--- src/rtl/pmem_loader_if.sv ---
`default_nettype none
// +--------------------------------------------------------------------------+
// | Module  : pmem_loader_if                                                 |
// | Brief   : UART byte stream in, program-memory write port and boot status |
// |           out, bundled for the pmem_loader block.                        |
// | Revision: 1.0  initial release                                           |
// +--------------------------------------------------------------------------+
interface pmem_loader_if #(
    parameter int PMEM_ADDR_WIDTH = 12
);
    logic [7:0]                 rx_data;
    logic                       rx_valid;
    logic [PMEM_ADDR_WIDTH-1:0] pmem_wr_addr;
    logic [31:0]                pmem_wr_data;
    logic [3:0]                 pmem_byte_w_en;
    logic                       cpu_rst;
    logic                       load_busy;
    logic                       load_err;

    // Byte source / memory-and-core side of the loader
    modport master (
        output rx_data, rx_valid,
        input  pmem_wr_addr, pmem_wr_data, pmem_byte_w_en,
        input  cpu_rst, load_busy, load_err
    );

    // Loader side
    modport slave (
        input  rx_data, rx_valid,
        output pmem_wr_addr, pmem_wr_data, pmem_byte_w_en,
        output cpu_rst, load_busy, load_err
    );
endinterface
`default_nettype wire

--- src/rtl/pmem_loader.sv ---
`default_nettype none
// +--------------------------------------------------------------------------+
// | Module  : pmem_loader                                                    |
// | Brief   : Frames a UART byte stream into 32-bit program words, writes    |
// |           them to program memory and releases the core on a good image. |
// | Revision: 1.0  initial release                                           |
// +--------------------------------------------------------------------------+
module pmem_loader #(
    parameter int PMEM_ADDR_WIDTH = 12,
    parameter int TIMEOUT_CYCLES  = 100000
) (
    input  wire logic      sysclk,
    input  wire logic      rst,
    pmem_loader_if.slave   bus
);

    localparam logic [2:0] c_ST_IDLE   = 3'd0;
    localparam logic [2:0] c_ST_LEN_LO = 3'd1;
    localparam logic [2:0] c_ST_LEN_HI = 3'd2;
    localparam logic [2:0] c_ST_DATA   = 3'd3;
    localparam logic [2:0] c_ST_CHECK  = 3'd4;
    localparam logic [2:0] c_ST_RUN    = 3'd5;
    localparam logic [2:0] c_ST_ERR    = 3'd6;

    localparam logic [7:0]  c_SOF      = 8'hA5;
    localparam int          c_TW       = (TIMEOUT_CYCLES < 2) ? 1 : $clog2(TIMEOUT_CYCLES + 1);
    localparam logic [c_TW-1:0] c_TMO_LAST = c_TW'(TIMEOUT_CYCLES - 1);
    localparam logic [16:0] c_DEPTH    = 17'd1 << PMEM_ADDR_WIDTH;

    logic [2:0]                 r_state,    w_state;
    logic [15:0]                r_count,    w_count;
    logic [PMEM_ADDR_WIDTH-1:0] r_word_idx, w_word_idx;
    logic [1:0]                 r_byte_idx, w_byte_idx;
    logic [23:0]                r_word,     w_word;
    logic [7:0]                 r_xor,      w_xor;
    logic [c_TW-1:0]            r_timer,    w_timer;
    logic [PMEM_ADDR_WIDTH-1:0] r_wr_addr,  w_wr_addr;
    logic [31:0]                r_wr_data,  w_wr_data;
    logic [3:0]                 r_wr_en,    w_wr_en;
    logic                       r_cpu_rst,  w_cpu_rst;
    logic                       r_busy,     w_busy;
    logic                       r_err,      w_err;

    logic        w_sof;
    logic [15:0] w_len;
    logic        w_last;
    logic        w_in_frame;

    assign w_sof      = bus.rx_valid && (bus.rx_data == c_SOF);
    assign w_len      = {bus.rx_data, r_count[7:0]};
    // Word being completed is the final one of the image
    assign w_last     = ((17'(r_word_idx) + 17'd1) == {1'b0, r_count});
    assign w_in_frame = (r_state inside {c_ST_LEN_LO, c_ST_LEN_HI, c_ST_DATA, c_ST_CHECK});

    always_ff @(posedge sysclk) begin
        if (rst) begin
            r_state    <= c_ST_IDLE;
            r_count    <= '0;
            r_word_idx <= '0;
            r_byte_idx <= '0;
            r_word     <= '0;
            r_xor      <= '0;
            r_timer    <= '0;
            r_wr_addr  <= '0;
            r_wr_data  <= '0;
            r_wr_en    <= '0;
            r_cpu_rst  <= 1'b1;
            r_busy     <= 1'b0;
            r_err      <= 1'b0;
        end else begin
            r_state    <= w_state;
            r_count    <= w_count;
            r_word_idx <= w_word_idx;
            r_byte_idx <= w_byte_idx;
            r_word     <= w_word;
            r_xor      <= w_xor;
            r_timer    <= w_timer;
            r_wr_addr  <= w_wr_addr;
            r_wr_data  <= w_wr_data;
            r_wr_en    <= w_wr_en;
            r_cpu_rst  <= w_cpu_rst;
            r_busy     <= w_busy;
            r_err      <= w_err;
        end
    end

    always_comb begin
        w_state    = r_state;
        w_count    = r_count;
        w_word_idx = r_word_idx;
        w_byte_idx = r_byte_idx;
        w_word     = r_word;
        w_xor      = r_xor;
        w_timer    = '0;
        w_wr_addr  = r_wr_addr;
        w_wr_data  = r_wr_data;
        w_wr_en    = 4'b0000;

        case (r_state)
            c_ST_IDLE, c_ST_RUN, c_ST_ERR: begin
                if (w_sof) begin
                    w_state    = c_ST_LEN_LO;
                    w_word_idx = '0;
                    w_byte_idx = '0;
                    w_xor      = '0;
                end
            end
            c_ST_LEN_LO: begin
                if (bus.rx_valid) begin
                    w_count[7:0] = bus.rx_data;
                    w_state      = c_ST_LEN_HI;
                end
            end
            c_ST_LEN_HI: begin
                if (bus.rx_valid) begin
                    w_count[15:8] = bus.rx_data;
                    if (w_len == 16'd0) begin
                        w_state = c_ST_CHECK;
                    end else if ({1'b0, w_len} > c_DEPTH) begin
                        w_state = c_ST_ERR;
                    end else begin
                        w_state = c_ST_DATA;
                    end
                end
            end
            c_ST_DATA: begin
                if (bus.rx_valid) begin
                    w_xor      = r_xor ^ bus.rx_data;
                    w_byte_idx = r_byte_idx + 2'd1;
                    case (r_byte_idx)
                        2'd0:    w_word[7:0]   = bus.rx_data;
                        2'd1:    w_word[15:8]  = bus.rx_data;
                        2'd2:    w_word[23:16] = bus.rx_data;
                        default: begin
                            // Byte 3 completes the word: issue the one-cycle write
                            w_wr_data  = {bus.rx_data, r_word};
                            w_wr_addr  = r_word_idx;
                            w_wr_en    = 4'b1111;
                            w_word_idx = r_word_idx + PMEM_ADDR_WIDTH'(1);
                            if (w_last) begin
                                w_state = c_ST_CHECK;
                            end
                        end
                    endcase
                end
            end
            c_ST_CHECK: begin
                if (bus.rx_valid) begin
                    w_state = (bus.rx_data == r_xor) ? c_ST_RUN : c_ST_ERR;
                end
            end
            default: begin
                w_state = c_ST_IDLE;
            end
        endcase

        // Inter-byte silence watchdog, only meaningful inside a frame
        if (w_in_frame && !bus.rx_valid) begin
            if (r_timer == c_TMO_LAST) begin
                w_state = c_ST_ERR;
            end else begin
                w_timer = r_timer + c_TW'(1);
            end
        end
    end

    always_comb begin
        w_cpu_rst = (w_state != c_ST_RUN);
        w_busy    = (w_state inside {c_ST_LEN_LO, c_ST_LEN_HI, c_ST_DATA, c_ST_CHECK});
        w_err     = (w_state == c_ST_ERR);
    end

    assign bus.pmem_wr_addr   = r_wr_addr;
    assign bus.pmem_wr_data   = r_wr_data;
    assign bus.pmem_byte_w_en = r_wr_en;
    assign bus.cpu_rst        = r_cpu_rst;
    assign bus.load_busy      = r_busy;
    assign bus.load_err       = r_err;

endmodule
`default_nettype wire

--- src/flat_wrapper.sv ---
// flat-port wrapper written by rule: the top's interface ports become plain ports
module pmem_loader_flat 
#(
    parameter int PMEM_ADDR_WIDTH = 12,
    parameter int TIMEOUT_CYCLES  = 100000
)
  (sysclk, rst, bus_rx_data, bus_rx_valid, bus_pmem_wr_addr, bus_pmem_wr_data, bus_pmem_byte_w_en, bus_cpu_rst, bus_load_busy, bus_load_err);
  pmem_loader_if #(.PMEM_ADDR_WIDTH(PMEM_ADDR_WIDTH)) bus_i ();
  input  wire logic sysclk;
  input  wire logic rst;
  input wire logic [$bits(bus_i.rx_data)-1:0] bus_rx_data;
  input wire logic [$bits(bus_i.rx_valid)-1:0] bus_rx_valid;
  output wire logic [$bits(bus_i.pmem_wr_addr)-1:0] bus_pmem_wr_addr;
  output wire logic [$bits(bus_i.pmem_wr_data)-1:0] bus_pmem_wr_data;
  output wire logic [$bits(bus_i.pmem_byte_w_en)-1:0] bus_pmem_byte_w_en;
  output wire logic [$bits(bus_i.cpu_rst)-1:0] bus_cpu_rst;
  output wire logic [$bits(bus_i.load_busy)-1:0] bus_load_busy;
  output wire logic [$bits(bus_i.load_err)-1:0] bus_load_err;
  assign bus_i.rx_data = bus_rx_data;
  assign bus_i.rx_valid = bus_rx_valid;
  assign bus_pmem_wr_addr = bus_i.pmem_wr_addr;
  assign bus_pmem_wr_data = bus_i.pmem_wr_data;
  assign bus_pmem_byte_w_en = bus_i.pmem_byte_w_en;
  assign bus_cpu_rst = bus_i.cpu_rst;
  assign bus_load_busy = bus_i.load_busy;
  assign bus_load_err = bus_i.load_err;
  pmem_loader #(.PMEM_ADDR_WIDTH(PMEM_ADDR_WIDTH), .TIMEOUT_CYCLES(TIMEOUT_CYCLES)) u_core (.sysclk(sysclk), .rst(rst), .bus(bus_i));
endmodule
--- config.mk ---
export PLATFORM = ihp-sg13g2
export DESIGN_NAME = pmem_loader_flat
export DESIGN_NICKNAME = d
export VERILOG_FILES = /design/src/rtl/pmem_loader_if.sv /design/src/rtl/pmem_loader.sv /design/src/flat_wrapper.sv
export SDC_FILE = /design/constraint.sdc
export NUM_CORES = 1
export LEC_CHECK = 0
export ABC_AREA = 1
export ABC_CLOCK_PERIOD_IN_PS = 2600
export BUFFER_PORTS_ARGS = -buffer_cell sg13g2_buf_2
export CAP_MARGIN = 20
export CORE_ASPECT_RATIO = 0.8
export CORE_MARGIN = 24
export CORE_UTILIZATION = 39
export DETAILED_ROUTE_END_ITERATION = 16
export PLACE_DENSITY = 0.64
export SYNTH_ARGS = -nofsm -noshare
export SYNTH_HDL_FRONTEND = slang
export SYNTH_SLANG_ARGS = --single-unit
--- constraint.sdc ---
create_clock -name sysclk -period 2.6 [get_ports sysclk]
set_input_delay 0.13 -clock sysclk [delete_from_list [all_inputs] [get_ports sysclk]]
set_output_delay 0.13 -clock sysclk [all_outputs]
set_load 0.02 [all_outputs]
### After elaboration in Yosys (flattened, before gate mapping)

Cells that the tools add are included.

| operators by class | value |
|---|---|
| $add $sub $neg | 4 |
| order comparisons | 1 |
| equal/unequal tests | 21 |
| muxes and demuxes | 24 |
| bitwise gates (word level) | 5 |
| reduce and logical (&&, ||, !) cells | 21 |

Operators with widths:

| operator | count |
|---|---|
| 12-bit two-way mux | 3 |
| 3-bit two-way mux | 11 |
| 12-bit one-hot mux with 2 select lines | 1 |
| 17-bit by 1-bit adder with 17-bit output, second input constant | 1 |
| 17-bit by 16-bit equality test with 1-bit output | 1 |
| 17-bit equality test, second input constant | 1 |
| 16-bit by 13-bit > comparator with 1-bit output, second input constant | 1 |
| 16-bit logical NOT | 1 |
| 8-bit two-way mux | 2 |
| 8-bit one-hot mux with 2 select lines | 1 |
| 3-bit equality test, second input constant | 5 |
| 3-bit one-hot mux with 5 select lines | 1 |
| 3-bit AND reduction | 5 |
| 12-bit by 1-bit adder with 13-bit output, second input constant | 1 |
| 12-bit by 1-bit adder with 12-bit output, second input constant | 1 |
| 3-bit by 2-bit equality test with 1-bit output, second input constant | 4 |
| 3-bit OR reduction | 4 |
| 8-bit equality test | 1 |
| 8-bit equality test, second input constant | 1 |
| 4-bit nonzero test | 2 |
| 8-bit bitwise XOR | 1 |
| 3-bit by 1-bit equality test with 1-bit output, second input constant | 2 |
| 2-bit two-way mux | 3 |
| 4-bit two-way mux | 1 |
| other kinds (15) | 21 |

| storage, ports and cells | value |
|---|---|
| register bits after elaboration | 133 |
| input bits | 11 |
| output and inout bits | 51 |
| logic and storage cells | 92 |

### Longest topological paths before layout

Gate-level depths: netlist of run 1.

| logic depth | value |
|---|---|
| word-level depth | 10 |
| mapped depth | 21 |
| gate-level depth less buffers | 21 |

### Worst setup path after synthesis of run 1

OpenSTA, ideal clock, no wires.

| timing path | value |
|---|---|
| path type | reg2reg |
| start point | reg u_core.r_word_idx[0] |
| end point | reg u_core.r_busy, in the netlist u_core.bus.load_busy |
| setup time | 0.121 ns |
| data arrival time | 1.503 ns |
| required time | 2.479 ns |
| slack | 0.976 ns |
| cell stages (with the launch flop) | 17 |
| buffers on the path | 1 |
| clock period less this slack | 1.624 ns |
| path through | dfrbpq_1 buf_16 nand2_2 nor3_2 nand4_1 nor3_2 nand3_1 nand2_1 nand2_2 nand2_2 nand3_1 nor2_2 nor2b_2 nor2_2 nand2_2 nor2_2 a21oi_2 |

| on the way | value |
|---|---|
| word-level cells in the longest chain between the ends | 10 |
| elaborated cells between the ends (all ways) | 13 |
| those cells by class | add/sub: 1; eq/ne: 5; mux: 6; reduce/logical: 1 |

RTL lines:

| item | RTL line | source |
|---|---|---|
| start, declared | pmem_loader.sv:32 | `logic [PMEM_ADDR_WIDTH-1:0] r_word_idx, w_word_idx;` |
| start signal, assigned | pmem_loader.sv:73 | `r_word_idx <= w_word_idx;` |
| 12-bit by 1-bit adder with 13-bit output * | pmem_loader.sv:52 | `assign w_last = ((17'(r_word_idx) + 17'd1) == {1'b0, r_count});` |
| 17-bit by 16-bit equality test with 1-bit output * | pmem_loader.sv:52 |  |
| 3-bit two-way mux * | pmem_loader.sv:140 | `if (w_last) begin` |
| 3-bit two-way mux * | pmem_loader.sv:130 | `case (r_byte_idx)` |
| 3-bit two-way mux * | pmem_loader.sv:127 | `if (bus.rx_valid) begin` |
| 3-bit one-hot mux with 5 select lines * | pmem_loader.sv:99 | `case (r_state)` |
| 3-bit two-way mux | pmem_loader.sv:159 | `if (r_timer == c_TMO_LAST) begin` |
| 3-bit two-way mux * | pmem_loader.sv:158 | `if (w_in_frame && !bus.rx_valid) begin` |
| 3-bit by 1-bit equality test with 1-bit output, or another cell as far along | pmem_loader.sv:169 | `w_busy = (w_state inside {c_ST_LEN_LO, c_ST_LEN_HI, c_ST_DATA, c_ST_CHECK});` |
| 4-bit nonzero test * | pmem_loader.sv:169 |  |
| end signal, assigned | pmem_loader.sv:82 | `r_busy <= w_busy;` |
| end, declared | pmem_loader.sv:41 | `logic r_busy, w_busy;` |

Every way passes the cells marked *; elsewhere a longest branch is shown, timed or not.
A chain may end at the register's enable or synchronous reset.

### Final worst setup path of run 1

| timing path | value |
|---|---|
| start point | reg u_core.r_state[1] |
| end point | reg u_core.r_wr_data[19], in the netlist u_core.bus.pmem_wr_data[19] |

| on the way | value |
|---|---|
| word-level cells in the longest chain between the ends | 2 |

RTL lines:

| item | RTL line | source |
|---|---|---|
| start, declared | pmem_loader.sv:30 | `logic [2:0] r_state, w_state;` |
| start signal, assigned | pmem_loader.sv:57 | `r_state <= c_ST_IDLE;` |
| start signal, assigned | pmem_loader.sv:71 | `r_state <= w_state;` |
| 3-bit by 2-bit equality test with 1-bit output | pmem_loader.sv:99 |  |
| 3-bit AND reduction (no line) | n/a |  |
| end signal, assigned | pmem_loader.sv:79 | `r_wr_data <= w_wr_data;` |
| end, declared | pmem_loader.sv:38 | `logic [31:0] r_wr_data, w_wr_data;` |

Every way passes these cells.

==> results by group, run 1 <==
Outcome
  • Status: complete, but fails checks
  • Failing checks: fanout limit

Placement
  • Hpwl dp: 15,500 µm
  • RePlAce Congestion: 0.514
  • DP Worst Slack: 0.651 ns
  • Buffers on Ports: ~60
  • Placed insts: 898

Die
  • I/O Pins: between 60 and 70
  • Die area: 0.0477 mm²
  • Die X: 238 µm
  • # rows: 39
  • CORE AREA: approximately 0.028 mm²
  • Tapcells inserted: 0
  • Initial Utilization: 0.403
  • Die height: 200 µm

Final layout
  • Reg area: 0.00637 mm²
  • Antenna diodes: 0
  • Area grow syn2layout: 26.2%
  • # fillers: 1,618
  • Fin cells: 950
  • Share of cells above drive strength 1: 0.152
  • Most frequent cells in the layout: 130 x dfrbpq_1, 130 x tiehi, 103 x a21oi_1, 98 x o21ai_1, 94 x inv_1
  • Nets: between 900 and 1,000
  • Area occupied by multi-input gates: 0.00397 mm²

Timing
  • Max-fanout violation count: 1
  • Slew headroom: 0.886
  • Clk_skew: 0.00538 ns
  • Setup TNS: 0 ns
  • Worst-Margin Slew: 0.286 ns
  • Final setup fails: 0
  • Max Freq: 510 MHz
  • RSZ-0062 raised after global routing: false
  • Final period utilization: 0.753
  • Hold Fails Final Rpt: 0
  • Final worst slack: 0.641 ns
  • Min Tclk post-route: 1.96 ns
  • Fin. max-slew vios: 0

GRT
  • Largest net degree at the start of global routing: 17
  • Vias in the first global route: about 5,200
  • GRT Total Usage: 0.0594
  • Initial antenna violation count: 0
  • Total global routing overflow: 0
  • First-pass GRT wire length: 33,000 µm

Routing
  • Avg Vias per Cell: 5.33
  • DRC: 0
  • Mean routed wirelength per cell: 22.0 µm
  • Initial detailed-routing violation count: 190
  • Metal2 wire length: between 10,000 and 15,000 µm
  • Via count: 5,061
  • TritonRoute pass-1 iters: 4
  • Metal3 routed WL: 9890 µm
  • Metal4 WL post-DR: 258 µm
  • Final wirelength: 20,900 µm
  • Post-DRT Antenna Nets: 0

Setup path
  • Most frequent CP cell: inv_1
  • Slowest library cell on the worst path: nor2_1
  • Crit path cell chain: inv_1 > nor3_1 > buf_1 > inv_1 > nor2_1 > inv_1 > nor2_1 > buf_8 > buf_2 > buf_1 > o21ai_1 > a21oi_1
  • Data arrival time of the worst path: 2.20 ns
  • Cell family with most CP delay: buffers and inverters
  • CP Class: reg2reg
  • CP peak stage delay: 0.24 ns
  • Setup crit end kind: flip-flop
  • Worst Reg2Reg Path Length in Cells: 12
  • Levels on crit path: 12
  • Crit start category: flip-flop
  • WP data required: around 2.8 ns
  • WP buf/inv: 7
  • Crit-path max FO: 8

CTS
  • Reg clk slew, reported paths: 0.03 ns
  • Skew-Pair Late Insertion Delay: 0.37 ns
  • H-tree levels: 5
  • Cts bufs inserted: approximately 50
  • CTS resizes: 0
  • Max clock buf depth: 3
  • Sink Count: 130
  • CTS tree: built
  • Clk Tree Root Cell: buf_8

Power
  • P_leak: 0.938 µW
  • Cell area power density: 397 mW/mm²
  • Maximum VDD drop: 17.3 mV

Logic synthesis
  • Cells after Synth: 710
  • Post-synthesis sequential area ratio: 0.564
  • Yosys reg bits: 130
  • Most common flop cell mapped by yosys: dfrbpq_1
  • Mean Syn Cell Area: approximately 16 µm²
  • Dominant cells by area after synthesis: dfrbpq_1 56%, a21oi_1 8.3%, o21ai_1 7.9%, inv_1 4.4%, nand2_1 4.2%
  • Yosys cell types: 30
  • Mapped Area: roughly 0.011 mm²
  • Area share of the largest cell type after synthesis: 0.564
  • Area leader, netlist: dfrbpq_1
  • Yosys warns: 1

Min path
  • Hold Path Depth: 3
  • Hold WC Path Type: in2reg

Flow run
  • Max-cap violations: 0
==> metal layers <==
layer / part of all wire / GRT usage
Metal5: 0 / 0
Metal4: 0.012 / 0
Metal3: 0.47 / 0.103
Metal2: 0.51 / 0.138
==> registers in the layout, indices dropped and copies added, names as in the netlist <==
name	count
u_core.r_count	16
u_core.r_word	24
u_core.r_xor	8
u_core.r_timer	17
u_core.bus.cpu_rst	1
u_core.r_byte_idx	2
u_core.bus.pmem_wr_data	32
u_core.bus.load_err	1
u_core.bus.pmem_byte_w_en	1
u_core.r_word_idx	12
u_core.bus.load_busy	1
u_core.r_state	3
u_core.bus.pmem_wr_addr	12
==> final timing paths <==
kind | start | to | slack (ns)
worst min register to register | u_core.r_timer[0]$_SDFF_PP0_ | u_core.r_timer[0]$_SDFF_PP0_ | 0.27
worst min-delay path | bus_rx_data[1] | u_core.bus.pmem_wr_data[25]$_SDFFE_PP0P_ | 0.05
worst max-delay path | u_core.r_state[1]$_SDFF_PP0_ | u_core.bus.pmem_wr_data[19]$_SDFFE_PP0P_ | 0.64
worst max register to register | u_core.r_state[1]$_SDFF_PP0_ | u_core.bus.pmem_wr_data[19]$_SDFFE_PP0P_ | 0.64
==> tightest hold or removal path, cell delays in order <==
cell and delay (ns):
buf_2 0.14, inv_1 0.05, a21oi_1 0.06
==> synthesized netlist by cell type (2+ instances only) <==
master    number
dfrbpq_1     130
a21oi_1      103
o21ai_1       98
inv_1         92
nand2_1       65
buf_1         46
nor2_1        37
nor3_1        28
nand3_1       20
xnor2_1       15
nand2_2       14
nand4_1       12
nand2b_1      10
nor2_2         7
nor4_1         5
nor2b_1        4
nor2b_2        4
a22oi_1        3
inv_2          3
a21oi_2        2
nor3_2         2
xor2_1         2
==> cell families after synthesis <==
logic type,count (synthesis),synth area share
other,1,0.000642
xor gates and xnor gates,17,0.0218
and+or+nand+nor,210,0.162
AOI/OAI and AO/OA,207,0.168
buffers and inverters,145,0.0840
DFF,130,0.564
==> timing repair <==
action | 4_1_cts | 5_1_grt
hold endpoints to repair | 1 | 0
setup buffers | 0 | 0
hold buffers | 1 | 0
==> power breakdown <==
group,total [µW],switching [µW],internal [µW]
registers,2790,17.5,2770
clock network,2560,734,1820
logic,309,203,106
total,5660,954,4700
==> cell type report <==
class	instances	share of cell area
clock inverters	2	0.000764
multi-input cells	434	0.279
tie cells	130	0.0662
inverters	95	0.0367
flip-flops and latches	130	0.447
clock buffers	49	0.105
repair buffers	110	0.0657
==> metrics by stage <==
step           utilization  cell area (µm²)  power, µW  hold WS [ns]
2_1_floorplan            -            12200       3050         0.246
3_3_place_gp         0.454            12700       3120         0.258
3_5_place_dp         0.454            12700       3120         0.265
4_1_cts              0.509            14300       5680        0.0365
5_1_grt              0.509            14300       5840        0.0479
6_report             0.509            14300       5660        0.0547
Power figures use the tool's default switching activity.
==> run 2, diff against run 1 <==
- ABC_CLOCK_PERIOD_IN_PS: 2600 -> 2000
- clock period: 2.6 -> 2 ns (I/O delays scaled with it)
==> run 2 against run 1 <==
The flow still finishes with violations (fanout limit); die area did not move; sequential share of layout area fell by 0.37 points; non-clock buffer count rose by 14; fmax rose by 8.0%; flip-flop and latch count did not move; clock-buffer cell count did not move; global-route usage barely moved; combinational power rose by 30%; clock power rose by 30%; clock skew barely moved; critical path type unchanged; critical endpoint is now u_core.bus.load_busy$_SDFF_PP0_; largest power group unchanged.
==> results by group, run 2 (same netlist as run 1, synthesis figures left out) <==
Outcome
  • Status: complete, but fails checks
  • Failing checks: fanout limit

Timing
  • Max-fanout violation count: 1 (unchanged)
  • Clk_skew: 0.00503 ns (-0.000354 ns)
  • Hold Fails Final Rpt: 0 (unchanged)
  • Worst-Margin Slew: 0.386 ns (+0.100 ns)
  • Final setup fails: 0 (unchanged)
  • Setup TNS: 0 ns (unchanged)
  • RSZ-0062 raised after global routing: false
  • Max Freq: 551 MHz (+8.0%)
  • Slew headroom: 0.846 (-0.0400)
  • Final period utilization: 0.907 (+0.153)
  • Min Tclk post-route: 1.81 ns (-0.146 ns)
  • Fin. max-slew vios: 0 (unchanged)

GRT
  • GRT Total Usage: 0.0598 (+0.000423)
  • Total global routing overflow: 0 (unchanged)
  • First-pass GRT wire length: 33,100 µm (+0.46%)
  • Initial antenna violation count: 0 (unchanged)
  • Largest net degree at the start of global routing: 17 (unchanged)
  • Vias in the first global route: 5,244 (+1.4%)

CTS
  • Sink Count: 130 (unchanged)
  • CTS tree: built
  • Reg clk slew, reported paths: 0.02 ns (about the same)
  • Clk Tree Root Cell: buf_8
  • H-tree levels: 5 (unchanged)
  • Cts bufs inserted: 49 (unchanged)
  • Skew-Pair Late Insertion Delay: 0.37 ns (about the same)
  • Max clock buf depth: 3 (unchanged)

Min path
  • HP Start: bus_rx_data[1]
  • Hold WC Path Type: in2reg

Final layout
  • Antenna diodes: 0 (unchanged)
  • Final core utilization: 0.513 (+0.00440)
  • # fillers: 1,650 (+2.0%)
  • Number of flip-flops in the largest register: 32 (unchanged)
  • Nets: 975 (+1.5%)
  • Area occupied by multi-input gates: 0.00399 mm² (+0.46%)
  • Commonest non-fill, non-tap cell in the layout: tiehi
  • Most frequent cells in the layout: 130 x tiehi, 129 x dfrbpq_1, 103 x a21oi_1, 98 x o21ai_1, 94 x inv_1
  • Design area: 0.0144 mm² (+0.86%)
  • Share of cells above drive strength 1: 0.158 (+0.00610)
  • Reg area: 0.00637 mm² (about the same)
  • Area grow syn2layout: 27.3%

Routing
  • Via count: 5,075 (+0.28%)
  • Final wirelength: 21,000 µm (+0.46%)
  • Metal3 routed WL: 9870 µm (-0.24%)
  • Metal2 wire length: 10,900 µm (+0.94%)
  • TritonRoute pass-1 iters: 4 (unchanged)
  • Metal4 WL post-DR: 277 µm (+7.4%)
  • DRC: 0 (unchanged)
  • Initial detailed-routing violation count: 258 (+36%)
  • Post-DRT Antenna Nets: 0 (unchanged)
  • Mean routed wirelength per cell: 21.8 µm (-1.0%)
  • Avg Vias per Cell: 5.26 (-1.2%)

Setup path
  • Data arrival time of the worst path: 2.06 ns (-0.14 ns)
  • RR Startpoint: u_core.r_word_idx[1]$_SDFFE_PP0P_
  • CP Class: reg2reg
  • Crit start category: flip-flop
  • FF-to-FF setup slack: 0.19 ns (-0.45 ns)
  • Crit-path max FO: 6 (-2)
  • Setup crit end kind: flip-flop
  • Worst Setup SP: u_core.r_word_idx[1]$_SDFFE_PP0P_
  • WP data required: 2.25 ns (-0.59 ns)

Power
  • Cell area power density: 511 mW/mm² (+29%)
  • P_leak: 0.920 µW (-1.9%)
  • Maximum VDD drop: 5.78 mV (-67%)
  • Overall Power: 7350 µW (+30%)

Die
  • Tapcells inserted: 0 (unchanged)
  • Initial Utilization: 0.403 (unchanged)
  • Die area: 0.0477 mm² (unchanged)
  • Die height: 200 µm (unchanged)
  • # rows: 39 (unchanged)
  • CORE AREA: 0.0280 mm² (unchanged)
  • I/O Pins: 62 (unchanged)
  • Die X: 238 µm (unchanged)

Placement
  • Hpwl dp: 15,400 µm (-0.75%)
  • RePlAce Congestion: 0.509 (-0.97%)
  • Buffers on Ports: 61 (unchanged)
  • Area after DPL: 0.0128 mm² (+0.27%)

Flow run
  • Max-cap violations: 0 (unchanged)
==> run 2: worst paths after layout <==
| path | endpoint | cells after the start |
|---|---|---|
| max | u_core.bus.load_busy$_SDFF_PP0_ | 16 |
| min reg2reg | u_core.r_timer[0]$_SDFF_PP0_ | 1 |
| min | u_core.bus.pmem_wr_data[25]$_SDFFE_PP0P_ | 3 |
| max reg2reg | u_core.bus.load_busy$_SDFF_PP0_ | 16 |
==> run 2: final cells by class <==
cell class,count,share of cell area
tie,130,0.0656
sequential,130,0.443
multi-input combinational,434,0.277
clock buffer,49,0.105
inverter,95,0.0363
timing repair buffer,124,0.0723
clock inverter,2,0.000757
==> run 2: power breakdown <==
group | internal, µW | switching [µW] | total [µW]
combinational | 138 | 265 | 403
clock | 2370 | 947 | 3320
sequential | 3610 | 23.7 | 3630
total | 6110 | 1240 | 7350
==> run 2: what timing repair did <==
action,CTS,global route
setup endpoints to repair,0,4
hold buffers,1,0
gates resized for setup,0,5
endpoints found under the hold margin,4,0
setup buffers,0,7
==> run 2: worst max-delay path: stages, from the launching register on <==
cell and delay [ns]:
dfrbpq_1 0.24, nand3_1 0.11, buf_4 0.10, nor3_2 0.10, nand4_1 0.14, buf_2 0.12, buf_1 0.07, nor3_1 0.11
nand4_1 0.11, nand2_1 0.07, nand3_1 0.10, nor2_2 0.10, nor2b_2 0.05, nor2_2 0.09, nand2_2 0.07, nor2_2 0.06
a21oi_2 0.03
==> run 2: per-layer routing <==
layer   global-route usage  vias to the layer above  share of wire
Metal5                   0                        -              0
Metal4            0.000278                        0          0.013
Metal3               0.103                       43           0.47
Metal2               0.140                     2206           0.52
Metal1                   -                     2826              -
==> run 2: through the flow <==
step	cells	setup slack, ns	hold slack (ns)
4_1_cts	957	0.0884	0.00487
2_1_floorplan	839	0.376	0.246
3_3_place_gp	905	0.239	0.259
3_5_place_dp	905	0.0975	0.259
6_report	964	0.187	0.0248
5_1_grt	964	0.0298	0.0168
==> run 3, diff against run 2 <==
- PLACE_DENSITY: 0.64 -> unset
==> run 3 against run 2 <==
The flow still finishes with violations (fanout limit); cell area down 0.55%; die area unchanged; sequential power about the same; flip-flop and latch count unchanged; routed wire length down 3.0%; global-route usage down 0.10 points; sequential share of layout area up 0.23 points; critical path depth unchanged; worst hold slack worse by 0.0026 ns; critical path type unchanged; critical endpoint unchanged; highest routed layer unchanged.
==> results by group, run 3 (same netlist as run 1, synthesis figures left out) <==
Setup path
  • Crit-path max FO: 7 (+1)
  • Data arrival time of the worst path: 2.07 ns (about the same)
  • CP peak stage delay: 0.25 ns (about the same)
  • Crit start category: flip-flop
  • Crit path cell chain: nand2_2 > nor3_2 > nand4_1 > buf_2 > nor3_2 > nand3_1 > nand2_1 > nand2_2 > nand2_2 > nand3_1 > nor2_2 > nor2b_2 > nor2_2 > nand2_2 > nor2_2 > a21oi_2
  • Setup crit end kind: flip-flop
  • WP data required: 2.25 ns (about the same)
  • Slowest library cell on the worst path: dfrbpq_1
  • Most frequent CP cell: nand2_2
  • CP Class: reg2reg

GRT
  • Initial antenna violation count: 0 (unchanged)
  • Vias in the first global route: 5,235 (-0.17%)
  • First-pass GRT wire length: 32,800 µm (-1.1%)
  • Metal4 usage: 0 (-0.000278)
  • GRT Total Usage: 0.0588 (-0.00105)
  • GR Util Metal2: 0.135 (-0.00557)
  • Largest net degree at the start of global routing: 17 (unchanged)
  • Metal3 Track Usage GR: 0.104 (+0.000777)
  • Total global routing overflow: 0 (unchanged)
  • Most Crowded Layer GR: Metal2

Final layout
  • Most frequent cells in the layout: 130 x dfrbpq_1, 130 x tiehi, 103 x a21oi_1, 98 x o21ai_1, 94 x inv_1
  • # fillers: 1,607 (-2.6%)
  • Number of flip-flops in the largest register: 32 (unchanged)
  • Share of cells above drive strength 1: 0.156 (-0.00166)
  • Area occupied by multi-input gates: 0.00398 mm² (-0.18%)
  • Antenna diodes: 0 (unchanged)
  • Nets: 966 (-0.92%)
  • Area grow syn2layout: 26.6%
  • Reg area: 0.00637 mm² (about the same)

CTS
  • Sink Count: 130 (unchanged)
  • CTS tree: built
  • Cts bufs inserted: 49 (unchanged)
  • Skew-Pair Late Insertion Delay: 0.37 ns (about the same)
  • Clk Tree Root Cell: buf_8
  • Reg clk slew, reported paths: 0.02 ns (about the same)
  • H-tree levels: 5 (unchanged)
  • Max clock buf depth: 3 (unchanged)

Die
  • # rows: 39 (unchanged)
  • Die X: 238 µm (unchanged)
  • Die area: 0.0477 mm² (unchanged)
  • Die height: 200 µm (unchanged)
  • CORE AREA: 0.0280 mm² (unchanged)
  • Tapcells inserted: 0 (unchanged)
  • Initial Utilization: 0.403 (unchanged)
  • I/O Pins: 62 (unchanged)

Routing
  • Initial detailed-routing violation count: 227 (-12%)
  • Final wirelength: 20,400 µm (-3.0%)
  • Via count: 4,978 (-1.9%)
  • Post-DRT Antenna Nets: 0 (unchanged)
  • Avg Vias per Cell: 5.21 (-0.99%)
  • Mean routed wirelength per cell: 21.3 µm (-2.1%)
  • DRC: 0 (unchanged)
  • TritonRoute pass-1 iters: 4 (unchanged)

Min path
  • Hold WC Path Type: in2reg

Power
  • Maximum VDD drop: 12.5 mV (+120%)
  • Overall Power: 7340 µW (-0.17%)
  • P_leak: 0.937 µW (+1.8%)
  • Cell area power density: 513 mW/mm² (+0.38%)

Timing
  • Final period utilization: 0.909 (+0.00276)
  • Max-fanout violation count: 1 (unchanged)
  • Setup TNS: 0 ns (unchanged)
  • Fin. max-slew vios: 0 (unchanged)
  • Final setup fails: 0 (unchanged)
  • Slew headroom: 0.871 (+0.0251)
  • Clk_skew: 0.00789 ns (+0.00287 ns)
  • Worst-Margin Slew: 0.323 ns (-0.0629 ns)
  • RSZ-0062 raised after global routing: false
  • Hold Fails Final Rpt: 0 (unchanged)
  • Min Tclk post-route: 1.82 ns (+0.00551 ns)
  • Max Freq: 550 MHz (-0.30%)

Placement
  • Hpwl dp: 15,100 µm (-1.7%)
  • Buffers on Ports: 61 (unchanged)
  • RePlAce Congestion: 0.516 (+1.4%)

Outcome
  • Failing checks: fanout limit
  • Status: complete, but fails checks

Flow run
  • Max-cap violations: 0 (unchanged)
-- run 3: cell type report --
type                            count  area share
Clock buffer                       49       0.105
Clock inverter                      2    0.000761
Multi-Input combinational cell    434       0.278
Inverter                           95      0.0365
Timing Repair Buffer              115      0.0677
Sequential cell                   130       0.445
Tie cell                          130      0.0660
-- run 3: worst max-delay path, delay by kind of cell (launching register included) --
| family | cells | cell delay, ns |
|---|---|---|
| AOI/OAI and AO/OA | 1 | 0.03 |
| buffers and inverters | 1 | 0.13 |
| DFF | 1 | 0.25 |
| and+or+nand+nor | 14 | 1.29 |
-- run 3: stage by stage --
stage	setup slack (ns)	cell area [µm²]	utilization	hold WS, ns	std cells
floorplan	0.376	12200	-	0.246	839
global placement	0.192	12700	0.454	0.263	901
detailed placement	0.136	12700	0.454	0.271	901
CTS	0.126	14300	0.509	0.000694	953
global route	0.00207	14300	0.510	0.00242	955
finish	0.181	14300	0.510	0.0222	955
-- run 3: where the power goes --
part	internal, µW	switching (µW)
Combinational	136	264
Clock	2370	938
Sequential	3610	22.5
-- run 3: repair_timing --
action / 4_1_cts / 5_1_grt
gates resized for setup: 0 / 2
setup buffers: 0 / 2
setup endpoints to repair: 0 / 3
hold buffers: 1 / 0
endpoints found under the hold margin: 4 / 0
-- run 3: final timing paths --
| kind | start | end | slack [ns] | cells after the start |
|---|---|---|---|---|
| setup / recovery | u_core.r_word_idx[0]$_SDFFE_PP0P_ | u_core.bus.load_busy$_SDFF_PP0_ | 0.18 | 16 |
| hold / removal | bus_rx_data[7] | u_core.r_word[7]$_SDFFE_PP0P_ | 0.02 | 3 |
| setup reg to reg | u_core.r_word_idx[0]$_SDFFE_PP0P_ | u_core.bus.load_busy$_SDFF_PP0_ | 0.18 | 16 |
| hold reg to reg | u_core.r_timer[0]$_SDFF_PP0_ | u_core.r_timer[0]$_SDFF_PP0_ | 0.27 | 1 |
-- run 3: routing by layer --
layer,share of wire,wire (µm),up-vias
Metal1,-,-,2806
Metal2,0.51,10400,2133
Metal3,0.48,9810,39
Metal4,0.0084,171,0
Metal5,0,0,-
